<file path="src/rtl/updown_ctrl_pkg.sv">
// Shared encodings for the up/down count arbiter: FSM states, direction and pointer values.
package updown_ctrl_pkg;
  typedef enum logic [1:0] {
    IDLE  = 2'b00,
    OWN_A = 2'b01,
    OWN_B = 2'b10
  } state_e;

  localparam logic DIR_UP   = 1'b1;
  localparam logic DIR_DOWN = 1'b0;

  localparam logic PTR_A = 1'b0;
  localparam logic PTR_B = 1'b1;
endpackage

</file>
<file path="src/rtl/updown_step_counter.sv">
// Shared up/down step counter; saturating by default, wrapping when COUNT_WRAP_EN is defined.
module updown_step_counter
  import updown_ctrl_pkg::*;
#(
  parameter int WIDTH = 2
) (
  input  logic             clk,
  input  logic             reset,
  input  logic             step_en,
  input  logic             dir,
  input  logic             clr,
  output logic [WIDTH-1:0] count
);
  localparam logic [WIDTH-1:0] CMAX = '1;
  localparam logic [WIDTH-1:0] ONE  = WIDTH'(1);

  logic [WIDTH-1:0] count_q, count_d;

  // clr wins over a step issued in the same cycle
  always_comb begin
    count_d = count_q;
    if (clr) begin
      count_d = '0;
    end else if (step_en) begin
      if (dir == DIR_UP) begin
`ifdef COUNT_WRAP_EN
        count_d = count_q + ONE;
`else
        if (count_q != CMAX) count_d = count_q + ONE;
`endif
      end else begin
`ifdef COUNT_WRAP_EN
        count_d = count_q - ONE;
`else
        if (count_q != '0) count_d = count_q - ONE;
`endif
      end
    end
  end

  always_ff @(posedge clk) begin
    if (reset) count_q <= '0;
    else       count_q <= count_d;
  end

  assign count = count_q;
endmodule

</file>
<file path="src/rtl/updown_count_arbiter.sv">
// Two-requester round-robin arbiter with burst limit driving a shared up/down counter.
// Optional macro COUNT_WRAP_EN selects wrapping instead of saturating count.
module updown_count_arbiter
  import updown_ctrl_pkg::*;
#(
  parameter int WIDTH     = 2,
  parameter int MAX_BURST = 4
) (
  input  logic             clk,
  input  logic             reset,
  input  logic [1:0]       req,
  input  logic [1:0]       dir,
  input  logic             clr,
  output logic [1:0]       grant,
  output logic [WIDTH-1:0] count,
  output logic             at_max,
  output logic             at_min
);
  localparam int BW = (MAX_BURST < 2) ? 1 : $clog2(MAX_BURST + 1);
  localparam logic [BW-1:0] BLAST = BW'(MAX_BURST - 1);
  localparam logic [BW-1:0] BONE  = BW'(1);

  state_e        state_q, state_d;
  logic          ptr_q, ptr_d;
  logic [BW-1:0] burst_q, burst_d;
  logic          step_en, step_dir;
  logic          burst_last;

  assign burst_last = (burst_q == BLAST);

  always_ff @(posedge clk) begin
    if (reset) begin
      state_q <= IDLE;
      ptr_q   <= PTR_A;
      burst_q <= '0;
    end else begin
      state_q <= state_d;
      ptr_q   <= ptr_d;
      burst_q <= burst_d;
    end
  end

  // Pointer always names the requester that did not receive the latest grant
  always_comb begin
    state_d = state_q;
    ptr_d   = ptr_q;
    burst_d = burst_q;
    case (state_q)
      IDLE: begin
        burst_d = '0;
        if (req[0] && (!req[1] || ptr_q == PTR_A)) begin
          state_d = OWN_A;
          ptr_d   = PTR_B;
        end else if (req[1]) begin
          state_d = OWN_B;
          ptr_d   = PTR_A;
        end
      end
      OWN_A: begin
        if (!req[0]) begin
          state_d = IDLE;
          ptr_d   = PTR_B;
          burst_d = '0;
        end else if (burst_last) begin
          burst_d = '0;
          if (req[1]) begin
            state_d = OWN_B;
            ptr_d   = PTR_A;
          end
        end else begin
          burst_d = burst_q + BONE;
        end
      end
      OWN_B: begin
        if (!req[1]) begin
          state_d = IDLE;
          ptr_d   = PTR_A;
          burst_d = '0;
        end else if (burst_last) begin
          burst_d = '0;
          if (req[0]) begin
            state_d = OWN_A;
            ptr_d   = PTR_B;
          end
        end else begin
          burst_d = burst_q + BONE;
        end
      end
      default: begin
        state_d = IDLE;
        burst_d = '0;
      end
    endcase
  end

  always_comb begin
    grant    = 2'b00;
    step_en  = 1'b0;
    step_dir = DIR_DOWN;
    case (state_q)
      OWN_A: begin
        grant    = 2'b01;
        step_en  = req[0];
        step_dir = dir[0];
      end
      OWN_B: begin
        grant    = 2'b10;
        step_en  = req[1];
        step_dir = dir[1];
      end
      default: ;
    endcase
  end

  updown_step_counter #(.WIDTH(WIDTH)) u_cnt (
    .clk     (clk),
    .reset   (reset),
    .step_en (step_en),
    .dir     (step_dir),
    .clr     (clr),
    .count   (count)
  );

  assign at_max = (count == {WIDTH{1'b1}});
  assign at_min = (count == '0);
endmodule

</file>
<file path="config.mk">
export PLATFORM = ihp-sg13g2
export DESIGN_NAME = updown_count_arbiter
export DESIGN_NICKNAME = d
export VERILOG_FILES = /design/src/rtl/updown_ctrl_pkg.sv /design/src/rtl/updown_step_counter.sv /design/src/rtl/updown_count_arbiter.sv
export SDC_FILE = /design/constraint.sdc
export NUM_CORES = 1
export LEC_CHECK = 0
export BUFFER_PORTS_ARGS = -buffer_cell sg13g2_buf_4
export CAP_MARGIN = 10
export CORE_AREA = 24 24 87 90
export DETAILED_ROUTE_END_ITERATION = 6
export DIE_AREA = 0 0 111 114
export GPL_TIMING_DRIVEN = 0
export PLACE_DENSITY_LB_ADDON = 0.05
export SLEW_MARGIN = 40
export SYNTH_ARGS = -nofsm -noshare
export SYNTH_HDL_FRONTEND = slang
export SYNTH_SLANG_ARGS = --single-unit
</file>
<file path="constraint.sdc">
create_clock -name clk -period 1.3 [get_ports clk]
set_input_delay 0.13 -clock clk [delete_from_list [all_inputs] [get_ports clk]]
set_output_delay 0.13 -clock clk [all_outputs]
set_load 0.02 [all_outputs]
</file>
[After elaboration in Yosys (flattened, before gate mapping)]
Index checks and enable logic that the tools add are counted.
Operators by class
  reductions and logical operators: 12
  equality and inequality tests: 9
  divide/modulo/power cells: 0
  mux-type cells: 26
  shifts and indexed selects: 0
  add/sub/neg operators: 3
  $mul: 0
  order comparisons: 0
  bitwise operators: 1
Operators with widths (number)
  $mux 2: 10
  $mux 3: 3
  $ne 3x3->1 const B: 3
  $mux 1: 7
  $pmux 2 s3: 1
  $pmux 3 s2: 1
  $reduce_and 3->1: 2
  $eq 2x2->1 const B: 2
  $logic_not 2->1: 2
  $pmux 1 s2: 2
  $pmux 2 s2: 1
  $reduce_and 4->1: 1
  $reduce_bool 2->1: 2
  $add 3x1->3 const B: 1
  $eq 3x2->1 const B: 1
  $pmux 1 s3: 1
  $reduce_bool 3->1: 1
  $add 2x1->2 const B: 1
  $eq 2x1->1 const B: 1
  $ne 2x1->1 const B: 1
  $ne 2x2->1 const B: 1
  $reduce_or 2->1: 1
  $sub 2x1->2 const B: 1
  $logic_and 1x1->1: 1
  3 further kinds: 3
Word-level totals
  logic and storage cells: 55
  memory bits (writable): 0
  memories kept: 0
  bits in read-only memories: 0
  bits in latches: 0
  register bits: 8

[Depth between registers and ports, before layout]
Gate-level depths: netlist of the first run.
  depth in word-level cells: 5
  mapped depth: 5
  depth with buffers taken out: 4

[Cells and area by module]
From an unflattened synthesis of the first run, not the netlist that was laid out.
Second synthesis, totals
  cells, all modules: 59
  area total of the unflattened synthesis: 892.6 µm²
Modules (own cells, without submodules)
  updown_count_arbiter: instances 1, cells each 47, area an instance 689.4 µm², sequential area each 293.9 µm²
  updown_step_counter: instances 1, cells each 12, area an instance 203.2 µm², sequential area each 98.0 µm²

[Worst setup path before layout of the first run]
Ideal clock, no wire load.
  path type: reg-to-reg
  start: reg state_q[0]
  end: reg state_q[0]
  clock period less this slack: 829 ps
  library setup time: 138 ps
  stages on the path, launching flop included: 5
  data required time: 1162 ps
  data arrival time: 691 ps
  path slack: 471 ps
  cell sequence: dfrbpq_1 nand3b_1 a22oi_1 a21oi_1 a221oi_1
On the way
  cells in the longest elaborated chain, start to end: 4
RTL lines
  start, declared: line updown_count_arbiter.sv:23  | state_e state_q, state_d;
  start signal, assigned: line updown_count_arbiter.sv:37  | state_q <= state_d;
  $mux 2 (3 in series)
  $pmux 2 s3: line updown_count_arbiter.sv:48  | case (state_q)
Several ways; a longest one is shown, not always the timed one. The select of a mux whose other input is x is not followed.
A chain may end at the register's enable or synchronous reset.

[Worst setup path after layout of the first run]
Ends and elaborated chain as after synthesis.

==> impl_metrics.csv, run 1 <==
group,metric,value,unit
status,status,"finished, final reports clean",
pwr,power_density,486,nW/µm²
synthesis,synth-seq-cells,8,
timing,skew,0.000590,ns
floorplanning,rows,16,
final_layout,drive_gt1_share,19.5,%
setup_path,r2r-end,"state_q[0]$_SDFFE_PP0P_",
detailed_routing,avgViaCountPerCell,5.51,
detailed_routing,first_pass_iters,2,
placement,place_congestion,0.486,
synthesis,synthMuxAreaShare,4.10,%
global_route,grt_antenna_before_repair,0,
timing,drv_slew,0,
setup_path,crit_chain,"buf_1 > nand3b_1 > a22oi_1 > a21oi_1 > a221oi_1",
worst_hold_path,min_delay_path_depth,2,
synthesis,synth_cell_types,20,
timing,setup_viol,0,
clock_network,cts_resized,0,
global_route,grt_pass1_vias,486,
synthesis,synth_top_area_cell,"dfrbpq_1",
final_layout,nNetsFinal,91,
placement,dp_hpwl,1440,µm
setup_path,cp_max_fo,8,
synthesis,synth_area,885,µm²
global_route,grt_max_degree,9,
synthesis,yosysMostFrequentCell,"dfrbpq_1",
setup_path,timing.reg2reg.setup_slack,0.24,ns
clock_network,cts_inserted_buffers,3,
global_route,grt_pass1_wl,2850,µm
setup_path,crit-reg2reg-launch,"state_q[0]$_SDFFE_PP0P_",
detailed_routing,vias,452,
global_route,grt_usage,2.19,%
setup_path,worst_ep_required_time,1.31,ns
setup_path,worstSetupEndpointType,"flop",
timing,final.setup.tns,0,ns
clock_network,htree_levels,1,
synthesis,synth_compound_area_share,16.6,%
timing,finalHoldViolations,0,
floorplanning,nWellTaps,0,
synthesis,ys.flop_type,"dfrbpq_1",
timing,relSlewSlack,93.6,%
clock_network,cts_hold_buffers,0,
timing,tightest_slew,0.161,ns
detailed_routing,drt_iter0_markers,40,
floorplanning,initial_core_util,23.3,%
floorplanning,core,3800,µm²
timing,period_minus_slack,1.06,ns
floorplanning,ios,13,
synthesis,synth_area_per_cell,15.3,µm²
clock_network,cts.clk_slew.worst_paths,0.05,ns
clock_network,cts_root_buf,"buf_2",
synthesis,synth_top_area_share,44.3,%
floorplanning,die_x,111,µm
detailed_routing,drt_wl_total,1750,µm
detailed_routing,post_drt_wl_per_cell,21.3,µm
detailed_routing,ant_nets,0,
floorplanning,die_h,114,µm
synthesis,synth_top_cells_by_count,"dfrbpq_1 (8), nand2_1 (6), inv_1 (5)",
worst_hold_path,hold_path_end,"state_q[0]$_SDFFE_PP0P_",
final_layout,area_delta_synth_final,30.1,%
setup_path,critPathKind,"flop to flop",
job,cap_violations,0,
synthesis,synthXorXnorAreaFrac,1.64,%
synthesis,yosys_warnings,1,
timing,max_freq,941,MHz
synthesis,synthesis.instances,58,
synthesis,seq_area_frac_synth,44.3,%
pwr,leakage,0.168,µW
final_layout,final_area,1150,µm²
clock_network,clock_latency,0.15,ns
setup_path,arrival,1.08,ns
timing,rsz0062_at_grt,"no",
setup_path,start_kind,"flop",
synthesis,synth_comb_area_leader,"simple AND/OR/NAND/NOR gates",
setup_path,cp_slowest_cell,"dfrbpq_1",
setup_path,max_stage_delay,0.19,ns
clock_network,clk_path_buf_depth,2,
global_route,grt_overflow,0,
synthesis,synthSimpleGateAreaFrac,27.9,%
worst_hold_path,min_path_type,"primary input to flop",
final_layout,seqCellArea,392,µm²
clock_network,cts_setup_buffers,0,
clock_network,cts_sinks,8,
clock_network,cts_tree,"done",
placement,io_buffers,12,
pwr,p_total,560,µW
worst_hold_path,hp-start,"reset",
detailed_routing,route.detailed.drc,0,
setup_path,r2r_cells,5,
timing,drv_fanout,0,
timing,fin_crit_sh,81.7,%
final_layout,multi_input_area,445,µm²
final_layout,diodes,0,
pwr,irDropWorstVdd,1.87,mV
floorplanning,die-area,12700,µm²
placement,placed_cell_area,1120,µm²
synthesis,synth.area.top_cells,"dfrbpq_1 (44%), a221oi_1 (6.6%), nand3b_1 (5.7%)",
final_layout,fillers,268,
-- critical path: cells and delay by family, from the launching register on --
kind	cells	cell delay, ns
and+or+nand+nor	1	0.18
DFF	1	0.19
buffers and inverters	1	0.16
AOI/OAI and AO/OA	3	0.39
-- logic make-up (layout without fill, tap and decap cells) --
logic type,after synthesis,after routing
other,1,8
multiplexers,2,2
AO/OA/AOI/OAI,13,13
flip-flops,8,8
AND/OR/NAND/NOR,27,27
buffers and inverters,6,23
XOR/XNOR,1,1
-- per-stage QoR --
stage	hold WS (ns)	util [%]	instances	worst slack, ns
5_1_grt	0.128	30.3	82	0.100
6_report	0.137	30.3	82	0.238
3_5_place_dp	0.273	29.6	79	0.248
2_1_floorplan	0.186	-	65	0.471
3_3_place_gp	0.272	29.2	77	0.302
4_1_cts	0.130	30.3	82	0.228
-- cell usage in the layout, fill, tap and decap left out, drive strengths merged --
cell	instances
xnor2	1
nand3b	4
nand2b	2
and2	3
a21o	1
dfrbpq	8
buf	18
nor3	3
nand2	6
nor2b	3
a21oi	2
nor4	2
mux2	2
inv	5
or2	1
a22oi	2
a221oi	4
tiehi	8
nor2	3
o21ai	4
-- sequential cells by signal, summed over array words and instances, names as in the netlist --
name / flops
u_cnt.count: 2
state_q: 2
ptr_q: 1
burst_q: 3
-- layout make-up --
type / instances / share of cell area [%]
plain buffers: 1 / 1.26
repair buffers: 14 / 16.4
inverters: 5 / 2.36
multi-input cells: 43 / 38.6
flip-flops and latches: 8 / 34.0
clock buffers: 3 / 2.36
tie cells: 8 / 5.04
-- metal layers --
layer | routed length, µm | up-vias | GRT usage, % | part of all wire, %
Metal2 | 866 | 197 | 4.86 | 50
Metal4 | 10 | 0 | 0 | 0.57
Metal3 | 868 | 4 | 3.98 | 50
Metal1 | - | 251 | - | -
Metal5 | 0 | - | 0 | 0
-- where the power goes --
| part | switching [µW] | internal (µW) |
|---|---|---|
| Sequential | 8.57 | 351 |
| Clock | 52.5 | 45.6 |
| Combinational | 50.7 | 51.6 |
-- worst max-delay path by stage --
stage | start | end | slack (ns)
after floorplan | state_q[0]$_SDFFE_PP0P_ | state_q[0]$_SDFFE_PP0P_ | 0.47
after global placement | state_q[0]$_SDFFE_PP0P_ | state_q[0]$_SDFFE_PP0P_ | 0.30
after detailed placement | state_q[0]$_SDFFE_PP0P_ | state_q[0]$_SDFFE_PP0P_ | 0.25
after CTS | state_q[0]$_SDFFE_PP0P_ | state_q[0]$_SDFFE_PP0P_ | 0.23
after global routing | state_q[0]$_SDFFE_PP0P_ | state_q[0]$_SDFFE_PP0P_ | 0.10
final | state_q[0]$_SDFFE_PP0P_ | state_q[0]$_SDFFE_PP0P_ | 0.24
Note: power is estimated with default switching activity, not from simulation.
==> run 2: changes to the inputs <==
==> constraint.sdc (replaced) <==
create_clock -name clk -period 0.9 [get_ports clk]
set_input_delay 0.09 -clock clk [delete_from_list [all_inputs] [get_ports clk]]
set_output_delay 0.09 -clock clk [all_outputs]
set_load 0.02 [all_outputs]
==> impl_metrics.csv, run 2 (same netlist as run 1, synthesis figures left out) <==
group,metric,value,unit
timing,setup_viol,4,
final_layout,final_common_cell,"buf_4",
setup_path,crit_start,"state_q[0]$_SDFFE_PP0P_",
clock_network,htree_levels,1,
final_layout,fillers,267,
global_route,grt_busiest_layer,"Metal2",
global_route,use_metal3,3.98,%
global_route,grt_pass1_vias,514,
placement,placed_cell_area,1120,µm²
timing,rsz0062_at_grt,"yes",
global_route,grt_pass1_wl,3020,µm
floorplanning,die_x,111,µm
timing,tightest_slew,0.157,ns
global_route,grt_max_degree,9,
global_route,grtUsagemetal4,0,%
clock_network,cts.clk_slew.worst_paths,0.05,ns
clock_network,cts_sinks,8,
setup_path,start_kind,"flop",
timing,final.setup.tns,-0.0851,ns
worst_hold_path,min_path_type,"primary input to flop",
setup_path,worstSetupEndpointType,"flop",
timing,period_minus_slack,0.940,ns
detailed_routing,vias,478,
floorplanning,initial_core_util,23.3,%
clock_network,clk_path_buf_depth,2,
status,status,"complete, but fails checks",
clock_network,cts_tree,"done",
final_layout,drive_gt1_share,31.1,%
floorplanning,die-area,12700,µm²
pwr,irDropWorstVdd,2.19,mV
pwr,p_total,854,µW
detailed_routing,avgViaCountPerCell,5.31,
floorplanning,nWellTaps,0,
clock_network,clock_latency,0.15,ns
setup_path,arrival,0.95,ns
pwr,power_density,670,nW/µm²
setup_path,critPathKind,"flop to flop",
final_layout,final_area,1270,µm²
final_layout,diodes,0,
timing,finalHoldViolations,0,
detailed_routing,ant_nets,0,
floorplanning,core,3800,µm²
setup_path,worst_ep_required_time,0.91,ns
placement,place_ws,-0.152,ns
global_route,grt_overflow,0,
setup_path,cp_slowest_cell,"dfrbpq_2",
setup_path,crit-reg2reg-launch,"state_q[0]$_SDFFE_PP0P_",
final_layout,fin_util,33.5,%
timing,max_freq,1060,MHz
floorplanning,rows,16,
floorplanning,ios,13,
detailed_routing,route.detailed.drc,0,
detailed_routing,post_drt_wl_per_cell,21.0,µm
clock_network,cts_hold_buffers,0,
setup_path,path_delay_family,"compound AO/OA/AOI/OAI gates",
setup_path,crit_chain,"buf_8 > nand3b_1 > a22oi_1 > a21oi_1 > a221oi_1",
global_route,grt_usage,2.30,%
timing,relSlewSlack,93.7,%
global_route,metal2_usage,5.40,%
floorplanning,die_h,114,µm
timing,fin_crit_sh,104,%
global_route,grt_antenna_before_repair,0,
timing,skew,0.000182,ns
placement,io_buffers,12,
detailed_routing,drt_iter0_markers,23,
detailed_routing,drt_wl_total,1890,µm
placement,place_congestion,0.486,
final_layout,final_cell_mix,"buf_4 (13), tiehi (8), dfrbpq_1 (6), buf_1 (6), buf_2 (5)",
final_layout,nNetsFinal,99,
pwr,leakage,0.162,µW
clock_network,cts_inserted_buffers,3,
status,violations,"negative setup slack",
timing,drv_slew,0,
setup_path,cp_max_fo,5,
worst_hold_path,hp-start,"reset",
detailed_routing,first_pass_iters,4,
final_layout,area_delta_synth_final,43.9,%
timing,setup_ws,-0.0401,ns
clock_network,cts_root_buf,"buf_2",
final_layout,top_register,"burst_q",
final_layout,largest_register_ffs,3,
job,cap_violations,0,
placement,dp_hpwl,1440,µm
setup_path,path_buf_inv,1,
timing,drv_fanout,0,
setup_path,max_stage_delay,0.20,ns
==> run 2: layer usage <==
layer   part of all wire, %  routed length (µm)  up-vias
Metal1                    -                   -      268
Metal2                   52                 988      206
Metal3                   47                 885        4
Metal4                 0.95                  18        0
Metal5                    0                   0        -
==> run 2: final timing paths <==
kind	endpoint	slack, ns	cells past startpoint
worst max-delay path	state_q[0]$_SDFFE_PP0P_	-0.04	5
worst min-delay path	burst_q[1]$_SDFF_PP0_	0.1	2
worst max register to register	state_q[0]$_SDFFE_PP0P_	-0.04	5
worst min register to register	burst_q[0]$_SDFF_PP0_	0.28	1
==> run 2: where the power goes <==
part	internal, µW	switching [µW]
clock	65.9	76.4
sequential	509	12.8
combinational	106	83.4
==> run 2: layout make-up <==
cell class / count / area (µm²) / share of cell area (%)
timing repair buffer: 22 / 283 / 22.2
sequential: 8 / 396 / 31.1
buffer: 1 / 14.5 / 1.14
clock buffer: 3 / 27.2 / 2.14
tie: 8 / 58.1 / 4.56
inverter: 5 / 29.0 / 2.28
multi-input combinational: 43 / 466 / 36.6
==> run 2: per-stage QoR <==
step / std cells / hold slack, ns
after floorplan: 65 / 0.146
after global placement: 77 / 0.259
after detailed placement: 79 / 0.261
after CTS: 88 / 0.0902
after global routing: 90 / 0.0910
final: 90 / 0.0989
==> run 2: what timing repair did <==
item | CTS | global route
gates resized for setup | 8 | 8
pin swaps | 7 | 4
endpoints found under the hold margin | 0 | 0
setup endpoints to repair | 10 | 8
setup buffers | 6 | 2
==> run 3: changes to the inputs <==
--- a/config.mk
+++ b/config.mk
@@ -5,6 +5,7 @@
 export SDC_FILE = /design/constraint.sdc
 export NUM_CORES = 1
 export LEC_CHECK = 0
+export ABC_AREA = 1
 export BUFFER_PORTS_ARGS = -buffer_cell sg13g2_buf_4
 export CAP_MARGIN = 10
 export CORE_AREA = 24 24 87 90
==> impl_metrics.csv, run 3 <==
group,metric,value,unit
placement,place_inst,94,
detailed_routing,avgViaCountPerCell,4.64,
status,status,"complete, but fails checks",
synthesis,synth.area.top_cells,"dfrbpq_1 (42%), nand2_1 (14%), nand3_1 (7.9%)",
timing,drv_slew,0,
global_route,grt_antenna_before_repair,0,
clock_network,htree_levels,1,
final_layout,fillers,280,
timing,setup_viol,1,
final_layout,final_cell_mix,"nand2_1 (17), buf_4 (12), inv_1 (10), buf_1 (10)",
timing,finalHoldViolations,0,
timing,fin_crit_sh,101,%
placement,io_buffers,12,
timing,relSlewSlack,95.0,%
setup_path,worstSetupEndpointType,"flop",
final_layout,drive_gt1_share,25.0,%
timing,final.setup.tns,-0.00871,ns
synthesis,yosysMostFrequentCell,"nand2_1",
setup_path,arrival,0.96,ns
synthesis,synth_top_cells_by_count,"nand2_1 (18), inv_1 (10), dfrbpq_1 (8), nand3_1 (8), nor2_1 (8)",
final_layout,diodes,0,
placement,place_congestion,0.472,
synthesis,synth_cell_types,16,
status,violations,"negative setup slack",
timing,drv_fanout,0,
final_layout,final_common_cell,"nand2_1",
floorplanning,rows,16,
final_layout,final_cells,108,
pwr,seq_power_share,55.4,%
timing,setup_ws,-0.00871,ns
pwr,power_frac_clock,14.8,%
synthesis,synth-seq-cells,8,
timing,rsz0062_at_grt,"yes",
setup_path,critPathKind,"flop to flop",
setup_path,cp_max_fo,6,
pwr,power_density,804,nW/µm²
timing,tightest_slew,0.126,ns
detailed_routing,drt_wl_total,1970,µm
synthesis,seq_area_frac_synth,42.4,%
final_layout,top_register,"burst_q",
synthesis,synth_area,924,µm²
clock_network,cts_hold_buffers,0,
placement,placed_cell_area,1150,µm²
floorplanning,nWellTaps,0,
final_layout,nNetsFinal,117,
timing,skew,0.0110,ns
detailed_routing,drt_iter0_markers,59,
floorplanning,die_x,111,µm
pwr,intPower,748,µW
synthesis,synth_top_area_share,42.4,%
final_layout,largest_register_ffs,3,
timing,max_freq,1100,MHz
pwr,irDropWorstVdd,5.81,mV
detailed_routing,ant_nets,0,
global_route,grt_usage,2.40,%
pwr,switching_share,27.6,%
timing,period_minus_slack,0.909,ns
global_route,grt_pass1_vias,538,
global_route,grt_pass1_wl,3130,µm
clock_network,cts_sinks,8,
pwr,leakage,0.158,µW
clock_network,clock_latency,0.16,ns
clock_network,cts_root_buf,"buf_2",
synthesis,synthesis.instances,75,
detailed_routing,post_drt_wl_per_cell,18.2,µm
detailed_routing,vias,501,
synthesis,ys.flop_type,"dfrbpq_1",
synthesis,synth_top_area_cell,"dfrbpq_1",
worst_hold_path,min_path_type,"primary input to flop",
clock_network,cts.clk_slew.worst_paths,0.06,ns
clock_network,clk_path_buf_depth,2,
final_layout,final_area,1280,µm²
clock_network,cts_inserted_buffers,3,
floorplanning,initial_core_util,24.3,%
placement,dp_hpwl,1490,µm
floorplanning,ios,13,
setup_path,worst_ep_required_time,0.95,ns
floorplanning,core,3800,µm²
global_route,grt_overflow,0,
pwr,combPwrFrac,29.8,%
floorplanning,die-area,12700,µm²
detailed_routing,route.detailed.drc,0,
clock_network,cts_tree,"done",
final_layout,area_delta_synth_final,39.1,%
synthesis,yosys_warnings,1,
detailed_routing,first_pass_iters,4,
synthesis,synth_area_per_cell,12.3,µm²
global_route,grt_max_degree,8,
floorplanning,die_h,114,µm
pwr,switching_power,285,µW
setup_path,start_kind,"flop",
job,cap_violations,0,
run 3: logic make-up (layout without fill, tap and decap cells):
kind of cell	Yosys count	in the layout	share of synthesized area, %
buffers and inverters	12	38	7.86
flip-flops	8	8	42.4
AO/OA/AOI/OAI	9	9	8.84
other	1	8	0.786
AND/OR/NAND/NOR	45	45	40.1
run 3: stage by stage:
stage	util, %	setup WS, ns	total power [µW]	hold WS (ns)
after floorplan	-	0.0232	746	0.204
after global placement	30.2	-0.0909	833	0.265
after detailed placement	30.2	-0.0891	830	0.259
after CTS	31.4	0.0140	994	0.109
after global routing	33.8	-0.0791	1110	0.101
final	33.8	-0.00871	1030	0.111
run 3: area by class of cell:
cell class | count | area [µm²] | share of cell area, %
multi-input cells | 54 | 472 | 36.7
flip-flops and latches | 8 | 396 | 30.8
repair buffers | 23 | 256 | 19.9
clock buffers | 3 | 27.2 | 2.12
tie cells | 8 | 58.1 | 4.52
inverters | 12 | 76.2 | 5.93
run 3: what timing repair did:
item,CTS,global route
setup buffers,2,9
gates resized for setup,2,6
setup endpoints to repair,8,8
pin swaps,2,3
cloned,0,0
run 3: metal layers:
metal	vias up	wire length, µm	global-route usage [%]
Metal1	301	-	-
Metal2	192	1050	5.82
Metal3	8	882	4.01
Metal4	0	34	0
Metal5	-	0	0
run 3: worst max-delay path: stages, from the launching register on:
cell and delay [ns]:
dfrbpq_2 0.24, inv_4 0.04, nand3_1 0.12, nand2_2 0.09, nand2_2 0.10, buf_1 0.09, o21ai_1 0.08, a21oi_1 0.04
run 3: power groups by stage:
stage | registers (µW) | clock network, µW | logic, µW
6_report | 572 | 153 | 308
5_1_grt | 575 | 181 | 354
4_1_cts | 573 | 165 | 257
3_5_place_dp | 578 | 0 | 252
3_3_place_gp | 579 | 0 | 254
2_1_floorplan | 569 | 0 | 177
run 3: worst paths after layout:
path | start | endpoint | slack (ns) | depth (start not counted)
max | state_q[0]$_SDFFE_PP0P_ | state_q[0]$_SDFFE_PP0P_ | -0.009 | 7
min | reset | state_q[1]$_SDFFE_PP0P_ | 0.11 | 3
max reg2reg | state_q[0]$_SDFFE_PP0P_ | state_q[0]$_SDFFE_PP0P_ | -0.009 | 7
min reg2reg | burst_q[0]$_SDFF_PP0_ | burst_q[0]$_SDFF_PP0_ | 0.26 | 1
